--- src/rtl/as_uart_pkg.sv ---
`default_nettype none
// ============================================================================
// Package     : as_pack
// Description : Shared UART width and the state encoding used by TX and RX.
// Revision    : 1.0 - initial release
// ============================================================================
package as_pack;

    localparam int uart_width = 8;

    typedef enum logic [1:0] {
        IDLE  = 2'd0,
        START = 2'd1,
        DATA  = 2'd2,
        STOP  = 2'd3
    } uart_state_t;

endpackage
`default_nettype wire

--- src/rtl/as_uart_rx.sv ---
`default_nettype none
// ============================================================================
// Module      : as_uart_rx
// Description : 8N1 receiver with input synchronizer, mid-bit sampling,
//               glitch rejection and framing-error recovery.
// Revision    : 1.0 - initial release
// ============================================================================
module as_uart_rx
    import as_pack::*;
#(
    parameter int BIT_CNT = 13020
) (
    input  logic                  clk_i,
    input  logic                  rst_i,
    input  logic                  rx_i,
    output logic [uart_width-1:0] data_o,
    output logic                  rdy_rx_o
);

    localparam int c_cnt_w = (BIT_CNT > 1) ? $clog2(BIT_CNT) : 1;
    localparam int c_idx_w = $clog2(uart_width);
    localparam logic [c_cnt_w-1:0] c_bit_last  = c_cnt_w'(BIT_CNT - 1);
    localparam logic [c_cnt_w-1:0] c_half_last = c_cnt_w'(BIT_CNT / 2 - 1);
    localparam logic [c_cnt_w-1:0] c_cnt_one   = c_cnt_w'(1);
    localparam logic [c_idx_w-1:0] c_idx_last  = c_idx_w'(uart_width - 1);
    localparam logic [c_idx_w-1:0] c_idx_one   = c_idx_w'(1);

    logic [1:0]            r_sync;
    logic                  w_rx;
    uart_state_t           r_state;
    logic [c_cnt_w-1:0]    r_cnt;
    logic [c_idx_w-1:0]    r_bit_idx;
    logic [uart_width-1:0] r_shift;
    logic [uart_width-1:0] r_data;
    logic                  r_rdy;
    logic                  r_ferr;

    // Synchronizer presets to the idle level so reset release cannot fake a start bit
    always_ff @(posedge clk_i or posedge rst_i) begin
        if (rst_i) begin
            r_sync <= 2'b11;
        end else begin
            r_sync <= {r_sync[0], rx_i};
        end
    end

    assign w_rx = r_sync[1];

    always_ff @(posedge clk_i or posedge rst_i) begin
        if (rst_i) begin
            r_state   <= IDLE;
            r_cnt     <= '0;
            r_bit_idx <= '0;
            r_shift   <= '0;
            r_data    <= '0;
            r_rdy     <= 1'b0;
            r_ferr    <= 1'b0;
        end else begin
            case (r_state)
                IDLE: begin
                    r_cnt <= '0;
                    if (!w_rx) begin
                        r_state <= START;
                    end
                end
                START: begin
                    if (r_cnt == c_half_last) begin
                        r_cnt <= '0;
                        if (w_rx) begin
                            r_state <= IDLE;
                        end else begin
                            r_state   <= DATA;
                            r_bit_idx <= '0;
                            r_rdy     <= 1'b0;
                        end
                    end else begin
                        r_cnt <= r_cnt + c_cnt_one;
                    end
                end
                DATA: begin
                    if (r_cnt == c_bit_last) begin
                        r_cnt   <= '0;
                        r_shift <= {w_rx, r_shift[uart_width-1:1]};
                        if (r_bit_idx == c_idx_last) begin
                            r_state <= STOP;
                        end else begin
                            r_bit_idx <= r_bit_idx + c_idx_one;
                        end
                    end else begin
                        r_cnt <= r_cnt + c_cnt_one;
                    end
                end
                STOP: begin
                    // After a framing error, park here until the line is released
                    if (r_ferr) begin
                        if (w_rx) begin
                            r_ferr  <= 1'b0;
                            r_state <= IDLE;
                        end
                    end else if (r_cnt == c_bit_last) begin
                        r_cnt <= '0;
                        if (w_rx) begin
                            r_data  <= r_shift;
                            r_rdy   <= 1'b1;
                            r_state <= IDLE;
                        end else begin
                            r_ferr <= 1'b1;
                        end
                    end else begin
                        r_cnt <= r_cnt + c_cnt_one;
                    end
                end
                default: r_state <= IDLE;
            endcase
        end
    end

    assign data_o   = r_data;
    assign rdy_rx_o = r_rdy;

endmodule
`default_nettype wire

--- src/rtl/as_uart.sv ---
`default_nettype none
// ============================================================================
// Module      : as_uart
// Description : Full-duplex 8N1 UART: transmitter here, receiver in as_uart_rx.
// Revision    : 1.0 - initial release
// ============================================================================
module as_uart
    import as_pack::*;
#(
    parameter int CLK_FREQ  = 125_000_000,
    parameter int BAUD_RATE = 9600,
    parameter int BIT_CNT   = CLK_FREQ / BAUD_RATE
) (
    input  logic                  clk_i,
    input  logic                  rst_i,
    input  logic                  rx_i,
    output logic                  tx_o,
    input  logic                  start_i,
    input  logic [uart_width-1:0] data_i,
    output logic [uart_width-1:0] data_o,
    output logic                  rdy_rx_o,
    output logic                  rdy_tx_o
);

    localparam int c_cnt_w = (BIT_CNT > 1) ? $clog2(BIT_CNT) : 1;
    localparam int c_idx_w = $clog2(uart_width);
    localparam logic [c_cnt_w-1:0] c_bit_last = c_cnt_w'(BIT_CNT - 1);
    localparam logic [c_cnt_w-1:0] c_cnt_one  = c_cnt_w'(1);
    localparam logic [c_idx_w-1:0] c_idx_last = c_idx_w'(uart_width - 1);
    localparam logic [c_idx_w-1:0] c_idx_one  = c_idx_w'(1);

    uart_state_t           r_tx_state;
    logic [c_cnt_w-1:0]    r_tx_cnt;
    logic [c_idx_w-1:0]    r_tx_idx;
    logic [uart_width-1:0] r_tx_shift;
    logic                  r_tx;
    logic                  r_rdy_tx;

    always_ff @(posedge clk_i or posedge rst_i) begin
        if (rst_i) begin
            r_tx_state <= IDLE;
            r_tx_cnt   <= '0;
            r_tx_idx   <= '0;
            r_tx_shift <= '0;
            r_tx       <= 1'b1;
            r_rdy_tx   <= 1'b1;
        end else begin
            case (r_tx_state)
                IDLE: begin
                    r_tx_cnt <= '0;
                    // Start bit goes out on the accepting edge itself
                    if (start_i) begin
                        r_tx_shift <= data_i;
                        r_tx       <= 1'b0;
                        r_rdy_tx   <= 1'b0;
                        r_tx_state <= START;
                    end
                end
                START: begin
                    if (r_tx_cnt == c_bit_last) begin
                        r_tx_cnt   <= '0;
                        r_tx_idx   <= '0;
                        r_tx       <= r_tx_shift[0];
                        r_tx_shift <= r_tx_shift >> 1;
                        r_tx_state <= DATA;
                    end else begin
                        r_tx_cnt <= r_tx_cnt + c_cnt_one;
                    end
                end
                DATA: begin
                    if (r_tx_cnt == c_bit_last) begin
                        r_tx_cnt <= '0;
                        if (r_tx_idx == c_idx_last) begin
                            r_tx       <= 1'b1;
                            r_tx_state <= STOP;
                        end else begin
                            r_tx       <= r_tx_shift[0];
                            r_tx_shift <= r_tx_shift >> 1;
                            r_tx_idx   <= r_tx_idx + c_idx_one;
                        end
                    end else begin
                        r_tx_cnt <= r_tx_cnt + c_cnt_one;
                    end
                end
                STOP: begin
                    if (r_tx_cnt == c_bit_last) begin
                        r_tx_cnt   <= '0;
                        r_rdy_tx   <= 1'b1;
                        r_tx_state <= IDLE;
                    end else begin
                        r_tx_cnt <= r_tx_cnt + c_cnt_one;
                    end
                end
                default: r_tx_state <= IDLE;
            endcase
        end
    end

    assign tx_o     = r_tx;
    assign rdy_tx_o = r_rdy_tx;

    as_uart_rx #(
        .BIT_CNT (BIT_CNT)
    ) u_rx (
        .clk_i    (clk_i),
        .rst_i    (rst_i),
        .rx_i     (rx_i),
        .data_o   (data_o),
        .rdy_rx_o (rdy_rx_o)
    );

endmodule
`default_nettype wire

--- config.mk ---
export PLATFORM = ihp-sg13g2
export DESIGN_NAME = as_uart
export DESIGN_NICKNAME = d
export VERILOG_FILES = /design/src/rtl/as_uart_pkg.sv /design/src/rtl/as_uart_rx.sv /design/src/rtl/as_uart.sv
export SDC_FILE = /design/constraint.sdc
export NUM_CORES = 1
export LEC_CHECK = 0
export ABC_AREA = 1
export CORE_ASPECT_RATIO = 1.2
export CORE_MARGIN = 25
export CORE_UTILIZATION = 50
export CTS_CLUSTER_DIAMETER = 50
export CTS_CLUSTER_SIZE = 5
export DETAILED_ROUTE_END_ITERATION = 10
export DONT_BUFFER_PORTS = 1
export PLACE_DENSITY = 0.68
export SETUP_SLACK_MARGIN = 0.15
export SLEW_MARGIN = 5
export SYNTH_ARGS = -nofsm -noshare
export SYNTH_HDL_FRONTEND = slang
export SYNTH_SLANG_ARGS = --single-unit
--- constraint.sdc ---
create_clock -name clk_i -period 5.2 [get_ports clk_i]
set_clock_uncertainty 0.15 [all_clocks]
set_input_delay 1.04 -clock clk_i [delete_from_list [all_inputs] [get_ports clk_i]]
set_output_delay 1.04 -clock clk_i [all_outputs]
set_load 0.05 [all_outputs]
--- ihp-sg13g2_excerpts/config.mk ---
# From ihp-sg13g2/config.mk (excerpt)
# The design's config.mk overrides what is set with ?=.
export DONT_USE_CELLS += \
sg13g2_lgcp_1 \
sg13g2_sighold \
sg13g2_slgcp_1 \
sg13g2_dfrbp_2
export MIN_ROUTING_LAYER    ?= Metal2
export MAX_ROUTING_LAYER    ?= Metal5
--- ihp-sg13g2_excerpts/tech.lef ---
# From ihp-sg13g2/lef/sg13g2_tech.lef (excerpt)
LAYER Metal2
  TYPE ROUTING ;
  DIRECTION VERTICAL ;
  PITCH 0.48 ;
  WIDTH 0.20 ;
END Metal2
LAYER Metal3
  TYPE ROUTING ;
  DIRECTION HORIZONTAL ;
  PITCH 0.42 ;
  WIDTH 0.20 ;
END Metal3
LAYER Metal4
  TYPE ROUTING ;
  DIRECTION VERTICAL ;
  PITCH 0.48 ;
  WIDTH 0.20 ;
END Metal4
LAYER Metal5
  TYPE ROUTING ;
  DIRECTION HORIZONTAL ;
  PITCH 0.42 ;
  WIDTH 0.20 ;
END Metal5
# From ihp-sg13g2/lef/sg13g2_stdcell.lef (excerpt)
SITE CoreSite
  CLASS CORE ;
  SIZE 0.48 BY 3.78 ;
END CoreSite
--- ihp-sg13g2_excerpts/setRC.tcl ---
# From ihp-sg13g2/setRC.tcl (excerpt)
# Resistance in kohm and capacitance in pF, per um of wire. Final timing uses extracted values instead.
set_layer_rc -layer Metal2 -resistance 2.53519E-03 -capacitance 1.69121E-04
set_layer_rc -layer Metal3 -resistance 1.54329E-03 -capacitance 1.82832E-04
set_layer_rc -layer Metal4 -resistance 6.31424E-04 -capacitance 1.66454E-04
set_layer_rc -layer Metal5 -resistance 6.84051E-04 -capacitance 8.57431E-05
set_wire_rc -signal -resistance 2.07259E-03 -capacitance 1.73072E-04
set_wire_rc -clock -resistance 2.48603E-03 -capacitance 1.44812E-04
--- ihp-sg13g2_excerpts/cells.lib ---
/* Excerpt of the cell library that the flow read, with its values unchanged. It holds, for a
   selection of cell families, the type with the most instances after synthesis of run 1. It also
   covers part of the worst setup path after synthesis of run 1. Some of that path's arcs have their
   delay table, with only the index points near the path's slews and loads. Of an arc's conditions,
   only those that set its delay on the path are kept. Other cells, attributes and tables are
   omitted. */
/* ihp-sg13g2/lib/sg13g2_stdcell_typ_1p20V_25C.lib */
library (sg13g2_stdcell_typ_1p20V_25C) {
  delay_model : table_lookup;
  capacitive_load_unit (1,pf);
  leakage_power_unit : "1pW";
  time_unit : "1ns";
  voltage_unit : "1V";
  input_threshold_pct_fall : 50;
  input_threshold_pct_rise : 50;
  nom_temperature : 25;
  nom_voltage : 1.2;
  output_threshold_pct_fall : 50;
  output_threshold_pct_rise : 50;
  slew_lower_threshold_pct_fall : 20;
  slew_lower_threshold_pct_rise : 20;
  slew_upper_threshold_pct_fall : 80;
  slew_upper_threshold_pct_rise : 80;
  operating_conditions (sg13g2_stdcell_typ_1p20V_25C) {
    process : 1;
    temperature : 25;
    voltage : 1.2;
  }
  lu_table_template (TIMING_DELAY_7x7ds1) {
    variable_1 : input_net_transition;
    variable_2 : total_output_net_capacitance;
  }
  cell (sg13g2_buf_8) {
    area : 23.5872;
    pin (X) {
      direction : "output";
      function : "A";
      timing () {
        related_pin : "A";
        timing_sense : positive_unate;
        timing_type : combinational;
        cell_rise (TIMING_DELAY_7x7ds1) {
          index_1 ("0.0186, 0.0966, 0.174");
          index_2 ("0.001, 0.1872");
          values ( \
            "0.0558704, 0.128711", \
            "0.0936785, 0.167695", \
            "0.118276, 0.194256" \
          );
        }
      }
    }
    pin (A) {
      direction : "input";
      capacitance : 0.00856578;
      rise_capacitance : 0.00870885;
      fall_capacitance : 0.00842272;
    }
  }
  cell (sg13g2_dfrbpq_1) {
    area : 48.9888;
    cell_leakage_power : 510.516;
    pin (Q) {
      direction : "output";
      function : "IQ";
    }
    pin (CLK) {
      direction : "input";
      capacitance : 0.00276968;
      rise_capacitance : 0.00296935;
      fall_capacitance : 0.00253673;
    }
    pin (D) {
      direction : "input";
      capacitance : 0.00141962;
      rise_capacitance : 0.00140953;
      fall_capacitance : 0.00142972;
    }
    pin (RESET_B) {
      direction : "input";
      capacitance : 0.00508666;
      rise_capacitance : 0.00509659;
      fall_capacitance : 0.00507838;
    }
    ff (IQ,IQN) {
      clear : "RESET_B'";
      clocked_on : "CLK";
      next_state : "D";
    }
  }
  cell (sg13g2_inv_1) {
    area : 5.4432;
    cell_leakage_power : 63.0032;
    pin (Y) {
      direction : "output";
      function : "!(A)";
    }
    pin (A) {
      direction : "input";
      capacitance : 0.00286745;
      rise_capacitance : 0.0029192;
      fall_capacitance : 0.00281571;
    }
  }
  cell (sg13g2_nand2_1) {
    area : 7.2576;
    cell_leakage_power : 81.2456;
    pin (Y) {
      direction : "output";
      function : "!(A*B)";
      timing () {
        related_pin : "A";
        timing_sense : negative_unate;
        timing_type : combinational;
        cell_fall (TIMING_DELAY_7x7ds1) {
          index_1 ("0.0186, 0.0966");
          index_2 ("0.001, 0.0234");
          values ( \
            "0.0301493, 0.124142", \
            "0.0529312, 0.165599" \
          );
        }
      }
    }
    pin (A) {
      direction : "input";
      capacitance : 0.00288593;
      rise_capacitance : 0.00292764;
      fall_capacitance : 0.00284422;
    }
    pin (B) {
      direction : "input";
      capacitance : 0.00297812;
      rise_capacitance : 0.00309603;
      fall_capacitance : 0.0028602;
    }
  }
  cell (sg13g2_nand2b_1) {
    area : 9.072;
    pin (Y) {
      direction : "output";
      function : "!(!A_N*B)";
      timing () {
        related_pin : "A_N";
        timing_sense : positive_unate;
        timing_type : combinational;
        cell_fall (TIMING_DELAY_7x7ds1) {
          index_1 ("0.0186, 0.0966, 0.174");
          index_2 ("0.001, 0.0234");
          values ( \
            "0.0626503, 0.158686", \
            "0.0948581, 0.191487", \
            "0.11484, 0.211766" \
          );
        }
      }
    }
    pin (A_N) {
      direction : "input";
      capacitance : 0.00224218;
      rise_capacitance : 0.0022721;
      fall_capacitance : 0.00221226;
    }
    pin (B) {
      direction : "input";
      capacitance : 0.00302537;
      rise_capacitance : 0.00314371;
      fall_capacitance : 0.00290704;
    }
  }
  cell (sg13g2_nor2_1) {
    area : 7.2576;
    cell_leakage_power : 82.9235;
    pin (Y) {
      direction : "output";
      function : "!(A+B)";
    }
    pin (A) {
      direction : "input";
      capacitance : 0.00304068;
      rise_capacitance : 0.00301218;
      fall_capacitance : 0.00306918;
    }
    pin (B) {
      direction : "input";
      capacitance : 0.00291906;
      rise_capacitance : 0.00299277;
      fall_capacitance : 0.00284534;
    }
  }
  cell (sg13g2_nor2_2) {
    area : 10.8864;
    pin (Y) {
      direction : "output";
      function : "!(A+B)";
      timing () {
        related_pin : "B";
        timing_sense : negative_unate;
        timing_type : combinational;
        cell_rise (TIMING_DELAY_7x7ds1) {
          index_1 ("0.0186, 0.0966");
          index_2 ("0.0234, 0.039");
          values ( \
            "0.0993172, 0.144975", \
            "0.133242, 0.179925" \
          );
        }
      }
    }
    pin (A) {
      direction : "input";
      capacitance : 0.00580332;
      rise_capacitance : 0.0057576;
      fall_capacitance : 0.00584904;
    }
    pin (B) {
      direction : "input";
      capacitance : 0.00560432;
      rise_capacitance : 0.00575112;
      fall_capacitance : 0.00545751;
    }
  }
  cell (sg13g2_o21ai_1) {
    area : 9.072;
    pin (Y) {
      direction : "output";
      function : "!((A1+A2)*B1)";
      timing () {
        related_pin : "A1";
        timing_sense : negative_unate;
        timing_type : combinational;
        cell_fall (TIMING_DELAY_7x7ds1) {
          index_1 ("0.0186, 0.0966");
          index_2 ("0.001, 0.0234");
          values ( \
            "0.0463427, 0.141384", \
            "0.0732122, 0.176555" \
          );
        }
      }
      timing () {
        related_pin : "B1";
        timing_sense : negative_unate;
        timing_type : combinational;
        when : "(!A1 * A2)";
        cell_rise (TIMING_DELAY_7x7ds1) {
          index_1 ("0.0186, 0.0966");
          index_2 ("0.001, 0.0234");
          values ( \
            "0.0262113, 0.103863", \
            "0.049992, 0.147256" \
          );
        }
      }
    }
    pin (A1) {
      direction : "input";
      capacitance : 0.00337155;
      rise_capacitance : 0.00346418;
      fall_capacitance : 0.00327892;
    }
    pin (A2) {
      direction : "input";
      capacitance : 0.0033406;
      rise_capacitance : 0.00352754;
      fall_capacitance : 0.00315366;
    }
    pin (B1) {
      direction : "input";
      capacitance : 0.00320963;
      rise_capacitance : 0.00329962;
      fall_capacitance : 0.00311964;
    }
  }
}
**Word level (Yosys, flattened, before mapping)**

Cells that the tools add are included.

- $add $sub $neg: 4
- Eq/ne operators: 27
- Multiplexer cells: 51
- Bitwise logic cells: 1
- Reductions and logical operators: 18

Operator list:

| kind | number |
|---|---|
| $mux 14 | 4 |
| $pmux 14 s4 | 1 |
| $mux 8 | 4 |
| $add 14x1->14 const B | 2 |
| $eq 14x14->1 const B | 2 |
| $pmux 14 s2 | 1 |
| $mux 2 | 13 |
| $pmux 8 s3 | 1 |
| $mux 3 | 7 |
| $ne 2x2->1 const B | 10 |
| $reduce_and 5->1 | 4 |
| $pmux 2 s4 | 2 |
| $eq 14x13->1 const B | 1 |
| $mux 1 | 13 |
| $pmux 3 s2 | 2 |
| $reduce_and 4->1 | 3 |
| $ne 2x1->1 const B | 5 |
| $eq 2x2->1 const B | 4 |
| $reduce_bool 2->1 | 4 |
| $add 3x1->3 const B | 2 |
| $eq 3x3->1 const B | 2 |
| $reduce_and 6->1 | 1 |
| $eq 2x1->1 const B | 2 |
| $logic_not 2->1 | 2 |
| other kinds (8) | 9 |

- Register bits: 68
- Input port bits: 12
- Output and inout bits: 11
- Logic and storage cells: 115

**Longest topological paths before layout**

Gate-level depths: netlist of run 1.

- Depth after elaboration: 4
- Mapped depth: 10
- Gate-level depth less buffers: 10

**Hierarchy**

From an unflattened synthesis of run 1, not the netlist that was laid out.

- Cells, all modules: 405
- Area, all modules: 6207.1 um^2

Modules (own cells, without submodules):

| module | times used | cells each | area each (um^2) | sequential area each (um^2) |
|---|---|---|---|---|
| as_uart_rx | 1 | 234 | 3608.8 | 1910.6 |
| as_uart | 1 | 171 | 2598.2 | 1420.7 |

**Worst setup path before layout of run 1**

OpenSTA, ideal clock, no wires.

- Kind: input to register
- Start point: in start_i
- End point: reg r_tx_shift[0]
- Library setup time: 0.126 ns
- Arrival: 1.522 ns
- Required time: 4.924 ns
- Path slack: 3.402 ns
- Stages: 6
- Cell sequence: o21ai_1 -> nand2b_1 -> nor2_2 -> buf_8 -> nand2_1 -> o21ai_1

- Cells in the longest elaborated chain, start to end: 2

Ends and longest elaborated chain:

| element | RTL line | text |
|---|---|---|
| from (decl) | as_uart.sv:18 | `input logic start_i,` |
| $ne 2x2->1 (no source line) | n/a |  |
| $reduce_and 5->1 (no source line) | n/a |  |
| to (signal assigned) | as_uart.sv:53 | `r_tx_shift <= data_i;` |
| to (signal assigned) | as_uart.sv:64 | `r_tx_shift <= r_tx_shift >> 1;` |
| to (signal assigned) | as_uart.sv:78 | `r_tx_shift <= r_tx_shift >> 1;` |
| to (decl) | as_uart.sv:35 | `logic [uart_width-1:0] r_tx_shift;` |

No other way between the ends.
A chain may end at the register's enable or synchronous reset.

**Worst setup path after layout of run 1**

- Start point: reg r_tx, in the netlist tx_o
- End point: out tx_o

RTL lines:

| element | RTL line | text |
|---|---|---|
| from (decl) | as_uart.sv:36 | `logic r_tx;` |
| from (signal assigned) | as_uart.sv:63 | `r_tx <= r_tx_shift[0];` |
| from (signal assigned) | as_uart.sv:77 | `r_tx <= r_tx_shift[0];` |
| to (decl) | as_uart.sv:17 | `output logic tx_o,` |

No word-level cell between the ends.

**Cells and area after synthesis of run 1, for the excerpt's cell types**

Cells by type:

| library cell | number | area of all instances (um^2) |
|---|---|---|
| dfrbpq_1 | 68 | 3331.2 |
| nand2_1 | 67 | 486.3 |
| inv_1 | 63 | 342.9 |
| nor2_1 | 50 | 362.9 |
| o21ai_1 | 42 | 381.0 |
| nor2_2 | 3 | 32.7 |
| nand2b_1 | 3 | 27.2 |
| buf_8 | 1 | 23.6 |
| types not in the excerpt (21) | 93 | 963.4 |
| total | 390 | 5951.2 |

**Cell delays on the worst setup path before layout of run 1**

OpenSTA, ideal clock, no wires.

- Kind: input to register
- Input arrival: 1.0400 ns

Arc by arc:

| library cell | pins | edge in and out | input slew (ns) | fanout | load capacitance (pF) | cell delay (ns) |
|---|---|---|---|---|---|---|
| o21ai_1 | A1 -> Y | rise -> fall | 0.0000 | 1 | 0.0022 | 0.0450 |
| nand2b_1 | A_N -> Y | fall -> fall | 0.0334 | 2 | 0.0083 | 0.1000 |
| nor2_2 | B -> Y | fall -> rise | 0.0656 | 8 | 0.0296 | 0.1380 |
| buf_8 | A -> X | rise -> rise | 0.1412 | 10 | 0.0341 | 0.1212 |
| nand2_1 | A -> Y | rise -> fall | 0.0358 | 1 | 0.0031 | 0.0444 |
| o21ai_1 | B1 -> Y | fall -> rise | 0.0370 | 1 | 0.0014 | 0.0333 |

- Arrival: 1.5220 ns
- Required time: 4.9236 ns
- Path slack: 3.4017 ns

==> reports/results.ini, run 1 <==
[placement]
dp_slack_ns = 2.97
place.gp.congestion = 0.487
dpl_cell_area_um2 = 6020
hpwl_mm = 6.82
portBuffers = 0

[synth]
synth-compound-area-share_pct = 8.60
synth_most_common_cell = dfrbpq_1
post_synth_and_or_nand_nor_area_fraction_pct = 27.6
synthMuxAreaShare_pct = 0.305
ys_seq_area_share_pct = 56.0
ys_top_cells_by_area = dfrbpq_1 56%, nand2_1 8.2%, o21ai_1 6.4%, nor2_1 6.1%, inv_1 5.8%
synth_top_area_share_pct = 56.0
syn_avg_cell_area_um2 = 15.3
synth_area_leader_cell = dfrbpq_1
synthTopCellsByCount = 68 x dfrbpq_1, 67 x nand2_1, 63 x inv_1, 50 x nor2_1, 42 x o21ai_1
ys_ff_latch = 68
synth-xor-area-share_pct = 0.732
yosys_warnings = 1
syn_inst = 390
syn-cell-area_um2 = 5950
syn_nets = 402
ys_types = 29
synth_comb_area_leader = simple AND/OR/NAND/NOR gates
synth_flop_cell = dfrbpq_1

[critical_path]
crit_slowest_cell = inv_1
cp.required_ns = 4.01
critPathArrivalTime_ns = 0.70
crit_buf_inv = 1
worstPathCellList = inv_1
startpoint_type = register
critical_path_class = reg -> out
critPathCaptureType = output port
crit_fanout = 2
critical_path.max_stage_delay_ns = 0.19
cp_top_family = buffers and inverters

[die]
initial_core_util_pct = 51.4
rows = 31
io_pins = 23
die-area_um2 = 25400
die_w_um = 150
core_area_um2 = 11600
taps = 0
die_h_um = 170

[clock_network]
clockRootBuffer = buf_4
cts_tree = built
post-cts-setup-buffers = 0
htreeDepth = 4
cts_buffers = 17
clock_sinks = 68
clk_pin_slew_ns = 0.03
clock_latency_ns = 0.33
cts_hold_buf = 0
cts_resized = 0
clockBufferDepth = 2

[run]
drv_cap = 0

[sta]
setup_tns_ns = 0
finalCritPeriodShare_pct = 36.3
relSlewSlack_pct = 87.9
finalCriticalPeriod_ns = 1.89
fmax_ghz = 0.530
tightestPinTransition_ns = 0.304
hold_viol = 0
setup_viol = 0
rsz0062_at_grt = false
report.final.slew_viol_count = 0
drv_fanout = 1
hold-worst-slack_ns = 0.0455
layout_setup_ws_ns = 3.31

[global_route]
grt_usage_pct = 5.12
antenna_found_initial = 0
grt_pass1_wl_mm = 14.6
grt_max_degree = 17
grt-ovfl-total = 0
grt_pass1_vias = 2522

[routing]
vias = 2547
antenna_left = 0
routed_wl_mm = 8.70
wire_per_inst_um = 20.2
via_per_inst = 5.91
drtPass1Iterations = 4
drc = 0
drt-initial-drc-count = 131

[final_layout]
nFillCells = 642
drive_gt1_share_pct = 6.96
area_growth_pct = 8.84
multi_input_area_um2 = 2220
num_antenna_cells = 0
regArea_um2 = 3330
final_util_pct = 55.9
fin_nets = 433
fin_area_um2 = 6480

[power_and_ir_drop]
ir_drop_mv = 2.74
leakage_nw = 347
powerDensity_nw_per_um2 = 231

[run_status]
status = finished, violations left
violations = max-fanout violations

[worst_hold_path]
hp-class = reg -> reg

[stage by stage]
| step | std cells | total power [mW] |
|---|---|---|
| CTS | 431 | 1.50 |
| detailed placement | 402 | 1.12 |
| floorplan | 390 | 1.06 |
| global route | 431 | 1.57 |
| global placement | 402 | 1.11 |
| finish | 431 | 1.49 |
[layer usage]
metal | wire, µm | up-vias | global-route usage [%]
Metal1 | - | 1389 | -
Metal2 | 4950 | 1124 | 13.3
Metal3 | 3610 | 34 | 7.76
Metal4 | 139 | 0 | 0
Metal5 | 0 | - | 0
[sequential cells by signal, summed over array words and instances, names as in the netlist]
| register | flops |
|---|---|
| r_tx_cnt | 14 |
| u_rx.data_o | 8 |
| r_tx_state | 2 |
| u_rx.r_state | 2 |
| u_rx.r_ferr | 1 |
| u_rx.r_shift | 8 |
| rdy_tx_o | 1 |
| u_rx.r_sync | 2 |
| r_tx_shift | 8 |
| tx_o | 1 |
| u_rx.r_cnt | 14 |
| r_tx_idx | 3 |
| u_rx.rdy_rx_o | 1 |
| u_rx.r_bit_idx | 3 |
[cell usage in the layout (no fill, tap or decap)]
| cell type | synthesis | layout |
|---|---|---|
| a21o_1 | 3 | 3 |
| a21oi_1 | 9 | 9 |
| a22oi_1 | 1 | 1 |
| and2_1 | 2 | 2 |
| and3_1 | 1 | 1 |
| buf_1 | 3 | 17 |
| buf_4 | 0 | 1 |
| buf_8 | 1 | 16 |
| dfrbpq_1 | 68 | 68 |
| inv_1 | 63 | 75 |
| inv_2 | 1 | 1 |
| mux2_1 | 1 | 1 |
| nand2_1 | 67 | 67 |
| nand2_2 | 2 | 2 |
| nand2b_1 | 3 | 3 |
| nand2b_2 | 1 | 1 |
| nand3_1 | 10 | 10 |
| nand4_1 | 13 | 13 |
| nor2_1 | 50 | 50 |
| nor2_2 | 3 | 3 |
| nor2b_1 | 3 | 3 |
| nor2b_2 | 1 | 1 |
| nor3_1 | 28 | 28 |
| nor3_2 | 4 | 4 |
| nor4_1 | 4 | 4 |
| nor4_2 | 1 | 1 |
| o21ai_1 | 42 | 42 |
| or2_1 | 1 | 1 |
| xnor2_1 | 3 | 3 |
[cells by family after synthesis]
kind of cell              Yosys count
and+or+nand+nor                   194
buffers and inverters              69
DFF                                68
AOI/OAI and AO/OA                  55
xor gates and xnor gates            3
muxes                               1
[where the power goes]
group	total, mW	switching [mW]	internal (mW)
Combinational	0.263	0.183	0.0795
Sequential	0.851	0.0343	0.816
Clock	0.380	0.142	0.238
[final cells by class]
class	count	share of cell area, %
Inverter	64	5.41
Multi-Input combinational cell	253	34.2
Sequential cell	68	51.4
Timing Repair Buffer	17	1.90
Clock buffer	17	6.05
Clock inverter	12	1.01
[path summary, 6_finish.rpt]
path,cells past startpoint,slack [ns],start,to
min in group asynchronous,1,0.82,rst_i,r_tx_shift[1]
worst min-delay path,0,0.05,u_rx.r_sync[0],u_rx.r_sync[1]
worst max register to register,8,3.61,u_rx.r_cnt[9],u_rx.r_shift[3]
max in group asynchronous,4,3.34,rst_i,u_rx.r_cnt[0]
worst min register to register,0,0.05,u_rx.r_sync[0],u_rx.r_sync[1]
worst max-delay path,1,3.31,tx_o,tx_o
Power figures use the tool's default switching activity.
==> run 2: changes to the inputs <==
--- a/config.mk
+++ b/config.mk
@@ -5,7 +5,7 @@
 export SDC_FILE = /design/constraint.sdc
 export NUM_CORES = 1
 export LEC_CHECK = 0
-export ABC_AREA = 1
+export ABC_AREA = 0
 export CORE_ASPECT_RATIO = 1.2
 export CORE_MARGIN = 25
 export CORE_UTILIZATION = 50
==> constraint.sdc (replaced) <==
create_clock -name clk_i -period 1.8 [get_ports clk_i]
set_clock_uncertainty 0.15 [all_clocks]
set_input_delay 0.36 -clock clk_i [delete_from_list [all_inputs] [get_ports clk_i]]
set_output_delay 0.36 -clock clk_i [all_outputs]
set_load 0.05 [all_outputs]
==> run 2 against run 1 <==
Net effect:
- the flow still finishes with violations (max-fanout violations)
- combinational power is 55% lower
- area after synthesis is 0.46% lower
- design area is 0.62% higher
- clock power grew to 2.9 times the previous value
- synthesized cell count is 21% lower
- first-iteration DRC count is 30% lower
- clock-buffer cell count stayed put
- via count is 12% lower
- setup slack worse by 3.0 ns
- sequential share of layout area is 0.31 points lower
- worst hold slack better by 0.0013 ns
==> reports/results.ini, run 2 <==
[global_route]
grt_max_degree = 17  ; unchanged
grt_pass1_vias = 2324  ; -7.9%
antenna_found_initial = 0  ; unchanged
grt-ovfl-total = 0  ; unchanged
grt_pass1_wl_mm = 13.9  ; -4.8%
grt_usage_pct = 4.86  ; -0.26 points

[final_layout]
nFillCells = 603  ; -6.1%
area_growth_pct = 10.0
fin_nets = 358  ; -17%
final_cell_mix = 68 x dfrbpq_1, 37 x nor2_1, 32 x mux2_1, 29 x inv_1, 20 x buf_1
top_regs = r_tx_cnt x14, u_rx.r_cnt x14
final_util_pct = 56.2  ; +0.34 points
drive_gt1_share_pct = 7.30  ; +0.34 points
final_common_cell = dfrbpq_1
num_antenna_cells = 0  ; unchanged

[routing]
wire_per_inst_um = 23.1  ; +14%
drtPass1Iterations = 4  ; unchanged
routed_wl_mm = 8.22  ; -5.5%
antenna_left = 0  ; unchanged
via_per_inst = 6.27  ; +6.1%
vias = 2233  ; -12%
drt-initial-drc-count = 92  ; -30%
drc = 0  ; unchanged

[sta]
fmax_ghz = 0.655
setup_viol = 0  ; unchanged
tightestPinTransition_ns = 0.415  ; +0.110 ns
drv_fanout = 1  ; unchanged
rsz0062_at_grt = false
setup_tns_ns = 0  ; unchanged
relSlewSlack_pct = 83.5  ; -4.4 points
finalCritPeriodShare_pct = 84.8
report.final.slew_viol_count = 0  ; unchanged
finalCriticalPeriod_ns = 1.53
hold_viol = 0  ; unchanged

[critical_path]
cp.required_ns = 1.85  ; -2.16 ns
crit_buf_inv = 1  ; unchanged
reg2reg_from = u_rx.r_cnt[1]
r2r_slack_ns = 0.27  ; -3.34 ns
critical_path_class = reg -> reg
worstPathCellList = nand4_1 -> or4_1 -> nor4_2 -> buf_2 -> and4_1 -> nor3_1
crit_slowest_cell = or4_1
startpoint_type = register
cp_top_family = simple AND/OR/NAND/NOR gates
rr_endpoint = u_rx.r_bit_idx[1]
ff2ff_path_depth = 6  ; -2
crit_fanout = 6  ; +4
critPathArrivalTime_ns = 1.58  ; +0.88 ns
critical_path.max_stage_delay_ns = 0.27  ; +0.08 ns
critPathCaptureType = register

[clock_network]
clk_pin_slew_ns = 0.03  ; about the same
clock_sinks = 68  ; unchanged
cts_tree = built
htreeDepth = 4  ; unchanged
clock_latency_ns = 0.33  ; about the same
clockRootBuffer = buf_4
clockBufferDepth = 2  ; unchanged
cts_buffers = 17  ; unchanged

[power_and_ir_drop]
switchingPower_mw = 0.528  ; +47%
powerDensity_nw_per_um2 = 516  ; +120%
p_clk_share_pct = 32.9  ; +7.4 points
leakage_nw = 355  ; +2.2%
intPower_mw = 2.83  ; +150%
p_sw_share_pct = 15.7  ; -8.4 points
pwr-share-comb_pct = 3.5  ; -14 points
ir_drop_mv = 4.95  ; +81%
p_seq_share_pct = 63.5  ; +6.6 points

[die]
initial_core_util_pct = 51.1  ; -0.23 points
die_w_um = 149  ; -0.15%
rows = 31  ; unchanged
taps = 0  ; unchanged
io_pins = 23  ; unchanged
die_h_um = 169  ; -0.16%
die-area_um2 = 25300  ; -0.31%
core_area_um2 = 11600  ; unchanged

[synth]
synth_flop_cell = dfrbpq_1
syn-cell-area_um2 = 5920  ; -0.46%
syn_avg_cell_area_um2 = 19.2  ; +26%
yosys_warnings = 1  ; unchanged
synth_most_common_cell = dfrbpq_1
ys_seq_area_share_pct = 56.2  ; +0.26 points
ys_types = 29  ; unchanged
synth_top_area_share_pct = 56.2  ; +0.26 points
ys_ff_latch = 68  ; unchanged
synthTopCellsByCount = 68 x dfrbpq_1, 37 x nor2_1, 32 x mux2_1, 19 x nand2_1, 18 x inv_1
synth_area_leader_cell = dfrbpq_1
syn_inst = 309  ; -21%
ys_top_cells_by_area = dfrbpq_1 56%, mux2_1 9.8%, nor2_1 4.5%, xor2_1 3.7%, xnor2_1 2.9%
syn_nets = 321  ; -20%

[placement]
hpwl_mm = 6.22  ; -8.7%
place.gp.congestion = 0.478  ; -1.8%
portBuffers = 0  ; unchanged

[worst_hold_path]
hp-class = in -> async

[run]
drv_cap = 0  ; unchanged

[run_status]
violations = max-fanout violations
status = finished, violations left

run 2: changes by cell type in the layout (fill, tap and decap cells not counted), moves of 15 or more:
cell / previous run / this run
o21ai_1: 42 / 10
nand2_1: 67 / 19
mux2_1: 1 / 32
xor2_1: 0 / 15
nor3_1: 28 / 9
inv_1: 75 / 29
run 2: area by class of cell:
cell class	count	area [µm²]	area share [%]
Clock buffer	17	392	6.01
Multi-Input combinational cell	215	2420	37.1
Timing Repair Buffer	26	212	3.26
Clock inverter	12	65.3	1.00
Inverter	18	99.8	1.53
Sequential cell	68	3330	51.1
run 2: per-layer routing:
metal | up-vias | global-route usage [%] | part of all wire, % | wire, µm
Metal5 | - | 0 | 0 | 0
Metal4 | 0 | 0 | 1.5 | 126
Metal3 | 37 | 7.28 | 40 | 3330
Metal2 | 985 | 12.7 | 58 | 4770
Metal1 | 1211 | - | - | -
run 2: how the worst max path moves through the flow:
| stage | start | endpoint | cells after the start |
|---|---|---|---|
| final | u_rx.r_cnt[1] | u_rx.r_bit_idx[1] | 6 |
| after global routing | u_rx.r_cnt[1] | u_rx.r_bit_idx[1] | 6 |
| after CTS | u_rx.r_cnt[1] | u_rx.data_o[6] | 6 |
| after detailed placement | u_rx.r_cnt[1] | u_rx.data_o[6] | 6 |
| after global placement | u_rx.r_cnt[1] | u_rx.data_o[7] | 6 |
| after floorplan | u_rx.r_cnt[6] | u_rx.r_bit_idx[2] | 6 |
run 2: cell families after synthesis:
kind of cell              share of synthesized area [%]
and+or+nand+nor                                    18.3
DFF                                                56.2
AOI/OAI and AO/OA                                  6.09
muxes                                              9.80
xor gates and xnor gates                           6.62
buffers and inverters                              2.97
run 2: metrics by stage:
stage                     hold slack, ns  setup slack (ns)  power, mW  std cells  area (µm²)
after floorplan                   0.0336             0.387       2.24        309        5930
after global placement            0.0348             0.217       2.27        324        6020
after detailed placement          0.0368             0.172       2.28        324        6020
after CTS                         0.0405             0.161       3.39        354        6490
after global routing              0.0308             0.164       3.46        356        6520
final                             0.0468             0.274       3.36        356        6520
run 2: power groups by stage:
stage                     clock network (mW)  logic [mW]  registers, mW
after global routing                    1.18       0.137           2.14
after global placement                     0       0.117           2.15
after floorplan                            0      0.0948           2.14
after CTS                               1.13       0.121           2.14
final                                   1.11       0.119           2.14
after detailed placement                   0       0.119           2.16
run 2: repair_timing:
action	in CTS	in global routing
setup buffers	0	2
gates resized for setup	0	4
hold endpoints to repair	1	0
setup endpoints to repair	0	16
hold buffers	1	0
==> run 3: changes to the inputs <==
--- a/config.mk
+++ b/config.mk
@@ -5,7 +5,7 @@
 export SDC_FILE = /design/constraint.sdc
 export NUM_CORES = 1
 export LEC_CHECK = 0
-export ABC_AREA = 0
+export ABC_AREA = 1
 export CORE_ASPECT_RATIO = 1.2
 export CORE_MARGIN = 25
 export CORE_UTILIZATION = 50
@@ -13,7 +13,7 @@
 export CTS_CLUSTER_SIZE = 5
 export DETAILED_ROUTE_END_ITERATION = 10
 export DONT_BUFFER_PORTS = 1
-export PLACE_DENSITY = 0.68
+export PLACE_DENSITY = 0.71
 export SETUP_SLACK_MARGIN = 0.15
 export SLEW_MARGIN = 5
 export SYNTH_ARGS = -nofsm -noshare
==> constraint.sdc (replaced) <==
create_clock -name clk_i -period 1.4 [get_ports clk_i]
set_clock_uncertainty 0.15 [all_clocks]
set_input_delay 0.28 -clock clk_i [delete_from_list [all_inputs] [get_ports clk_i]]
set_output_delay 0.28 -clock clk_i [all_outputs]
set_load 0.05 [all_outputs]
==> run 3 against run 2 <==
Net effect:
- the run still ends with max-fanout violations unresolved
- core utilization up 11 points
- largest power group unchanged
- register-to-register slack got worse by 0.22 ns
- worst hold slack lost 0.0027 ns
- setup slack lost 0.22 ns
- sequential cell count unchanged
- sequential power grew 48%
- highest routed layer is now Metal5
- combinational power increased to 12 times the previous value
- first-iteration DRC count up 80%
==> reports/results.ini, run 3 (synthesized netlist as in run 1, its figures left out) <==
[sta]
tightestPinTransition_ns = 0.258  ; -0.157 ns
setup_tns_ns = 0  ; unchanged
finalCriticalPeriod_ns = 1.35  ; -0.178 ns
relSlewSlack_pct = 89.7  ; +6.3 points
hold_viol = 0  ; unchanged
rsz0062_at_grt = true
setup_viol = 0  ; unchanged
finalCritPeriodShare_pct = 96.3  ; +12 points
drv_fanout = 1  ; unchanged
fmax_ghz = 0.742  ; +13%
report.final.slew_viol_count = 0  ; unchanged

[power_and_ir_drop]
p_clk_share_pct = 23.7  ; -9.2 points
pwr-share-comb_pct = 23.9  ; +20 points
p_sw_share_pct = 25.4  ; +9.7 points
powerDensity_nw_per_um2 = 773  ; +50%
p_seq_share_pct = 52.3  ; -11 points
switchingPower_mw = 1.54  ; +190%
leakage_nw = 291  ; -18%
ir_drop_mv = 6.94  ; +40%
power.total_mw = 6.04  ; +80%
intPower_mw = 4.51  ; +59%

[global_route]
grt_pass1_wl_mm = 16.9  ; +21%
antenna_found_initial = 0  ; unchanged
metal3_usage_pct = 8.17  ; +0.88 points
metal2_usage_pct = 16.1  ; +3.3 points
busiest_layer = Metal2
grt-ovfl-total = 0  ; unchanged
grt_max_degree = 17  ; unchanged
grt_usage_pct = 5.85  ; +1.0 points
use_metal4_pct = 0.0725  ; +0.073 points
grt_pass1_vias = 2825  ; +22%

[critical_path]
critical_path_class = reg -> reg
crit_fanout = 3  ; -3
crit_top_cell = nand2_2
startpoint_type = register
critical_path.max_stage_delay_ns = 0.20  ; -0.07 ns
critPathArrivalTime_ns = 1.41  ; -0.17 ns
crit_slowest_cell = dfrbpq_2
critPathCaptureType = register
r2r_slack_ns = 0.05  ; -0.22 ns
cp.required_ns = 1.46  ; -0.39 ns
worstPathCellList = inv_2 -> nor3_2 -> buf_1 -> nand4_1 -> buf_2 -> nand2_2 -> nor2b_2 -> nand3_1 -> nand2_2

[die]
io_pins = 23  ; unchanged
initial_core_util_pct = 51.4  ; +0.23 points
die_h_um = 170  ; +0.16%
taps = 0  ; unchanged
die-area_um2 = 25400  ; +0.31%
core_area_um2 = 11600  ; unchanged
rows = 31  ; unchanged
die_w_um = 150  ; +0.15%

[routing]
vias = 3013  ; +35%
drc = 0  ; unchanged
via_per_inst = 5.79  ; -7.6%
drt-initial-drc-count = 166  ; +80%
wire_per_inst_um = 20.9  ; -9.5%
routed_wl_mm = 10.9  ; +32%
drtPass1Iterations = 4  ; unchanged
antenna_left = 0  ; unchanged

[clock_network]
clk_pin_slew_ns = 0.04  ; about the same
clock_sinks = 68  ; unchanged
cts_tree = built
clock_latency_ns = 0.33  ; about the same
htreeDepth = 4  ; unchanged
clockBufferDepth = 2  ; unchanged
clockRootBuffer = buf_4
cts_buffers = 17  ; unchanged

[worst_hold_path]
hp-class = reg -> reg

[final_layout]
area_growth_pct = 31.3
layoutNonFillerInstCount = 520  ; +46%
fin_nets = 522  ; +46%
final_cell_mix = 64 x buf_1, 59 x inv_1, 45 x dfrbpq_1, 42 x o21ai_1
drive_gt1_share_pct = 30.8  ; +23 points
top_regs = r_tx_cnt x14, u_rx.r_cnt x14
num_antenna_cells = 0  ; unchanged
final_common_cell = buf_1

[run]
drv_cap = 0  ; unchanged

[placement]
hpwl_mm = 7.14  ; +15%
place.gp.congestion = 0.480  ; +0.52%
place_inst = 431  ; +33%
portBuffers = 0  ; unchanged

[run_status]
status = finished, violations left
violations = max-fanout violations

[run 3: final cells by class]
cell class                 instances  area (µm²)
multi-input combinational        253        2510
fill                             537        3770
timing repair buffer             106        1090
clock buffer                      17         392
inverter                          64         394
sequential                        68        3370
clock inverter                    12        65.3
[run 3: per-stage QoR]
stage	utilization, %	hold WS (ns)	area [µm²]	worst slack, ns
2_1_floorplan	-	0.0336	5970	0.104
3_3_place_gp	54.3	0.0362	6290	0.0137
3_5_place_dp	54.3	0.0409	6290	0.0165
4_1_cts	62.7	0.0451	7270	0.0894
5_1_grt	67.5	0.0495	7820	-0.0531
6_report	67.5	0.0440	7820	0.0522
[run 3: power by group through the flow]
stage / clock network [mW] / logic (mW) / registers [mW]
3_5_place_dp: 0 / 1.08 / 3.17
6_report: 1.44 / 1.45 / 3.16
5_1_grt: 1.56 / 1.61 / 3.18
3_3_place_gp: 0 / 1.06 / 3.16
2_1_floorplan: 0 / 0.784 / 3.15
4_1_cts: 1.47 / 1.21 / 3.15
[run 3: worst paths after layout]
path,startpoint,cells past startpoint,end
worst max-delay path,u_rx.r_cnt[3],9,u_rx.r_state[1]
worst min-delay path,u_rx.r_sync[0],0,u_rx.r_sync[1]
worst max register to register,u_rx.r_cnt[3],9,u_rx.r_state[1]
worst min register to register,u_rx.r_sync[0],0,u_rx.r_sync[1]
max in group asynchronous,rst_i,4,u_rx.r_cnt[4]
min in group asynchronous,rst_i,2,r_tx_cnt[9]
[run 3: layer usage]
metal   vias to the layer above  share of wire (%)  wire [µm]
Metal2                     1325                 57       6200
Metal4                        5                5.4        590
Metal3                      111                 37       4020
Metal1                     1572                  -          -
Metal5                        -               0.49         53
[run 3: worst max-delay path, delay by kind of cell, from the launching register on]
family,cells,cell delay (ns)
buffers and inverters,3,0.28
flip-flops,1,0.20
AND/OR/NAND/NOR,6,0.59
[run 3: timing repair]
item                                    4_1_cts  5_1_grt
hold endpoints to repair                     12        0
setup buffers                                28       21
endpoints found under the setup margin       41       53
pin swaps                                    22       35
gates cloned                                  0        0
hold buffers                                 11        0
gates resized for setup                      41       86
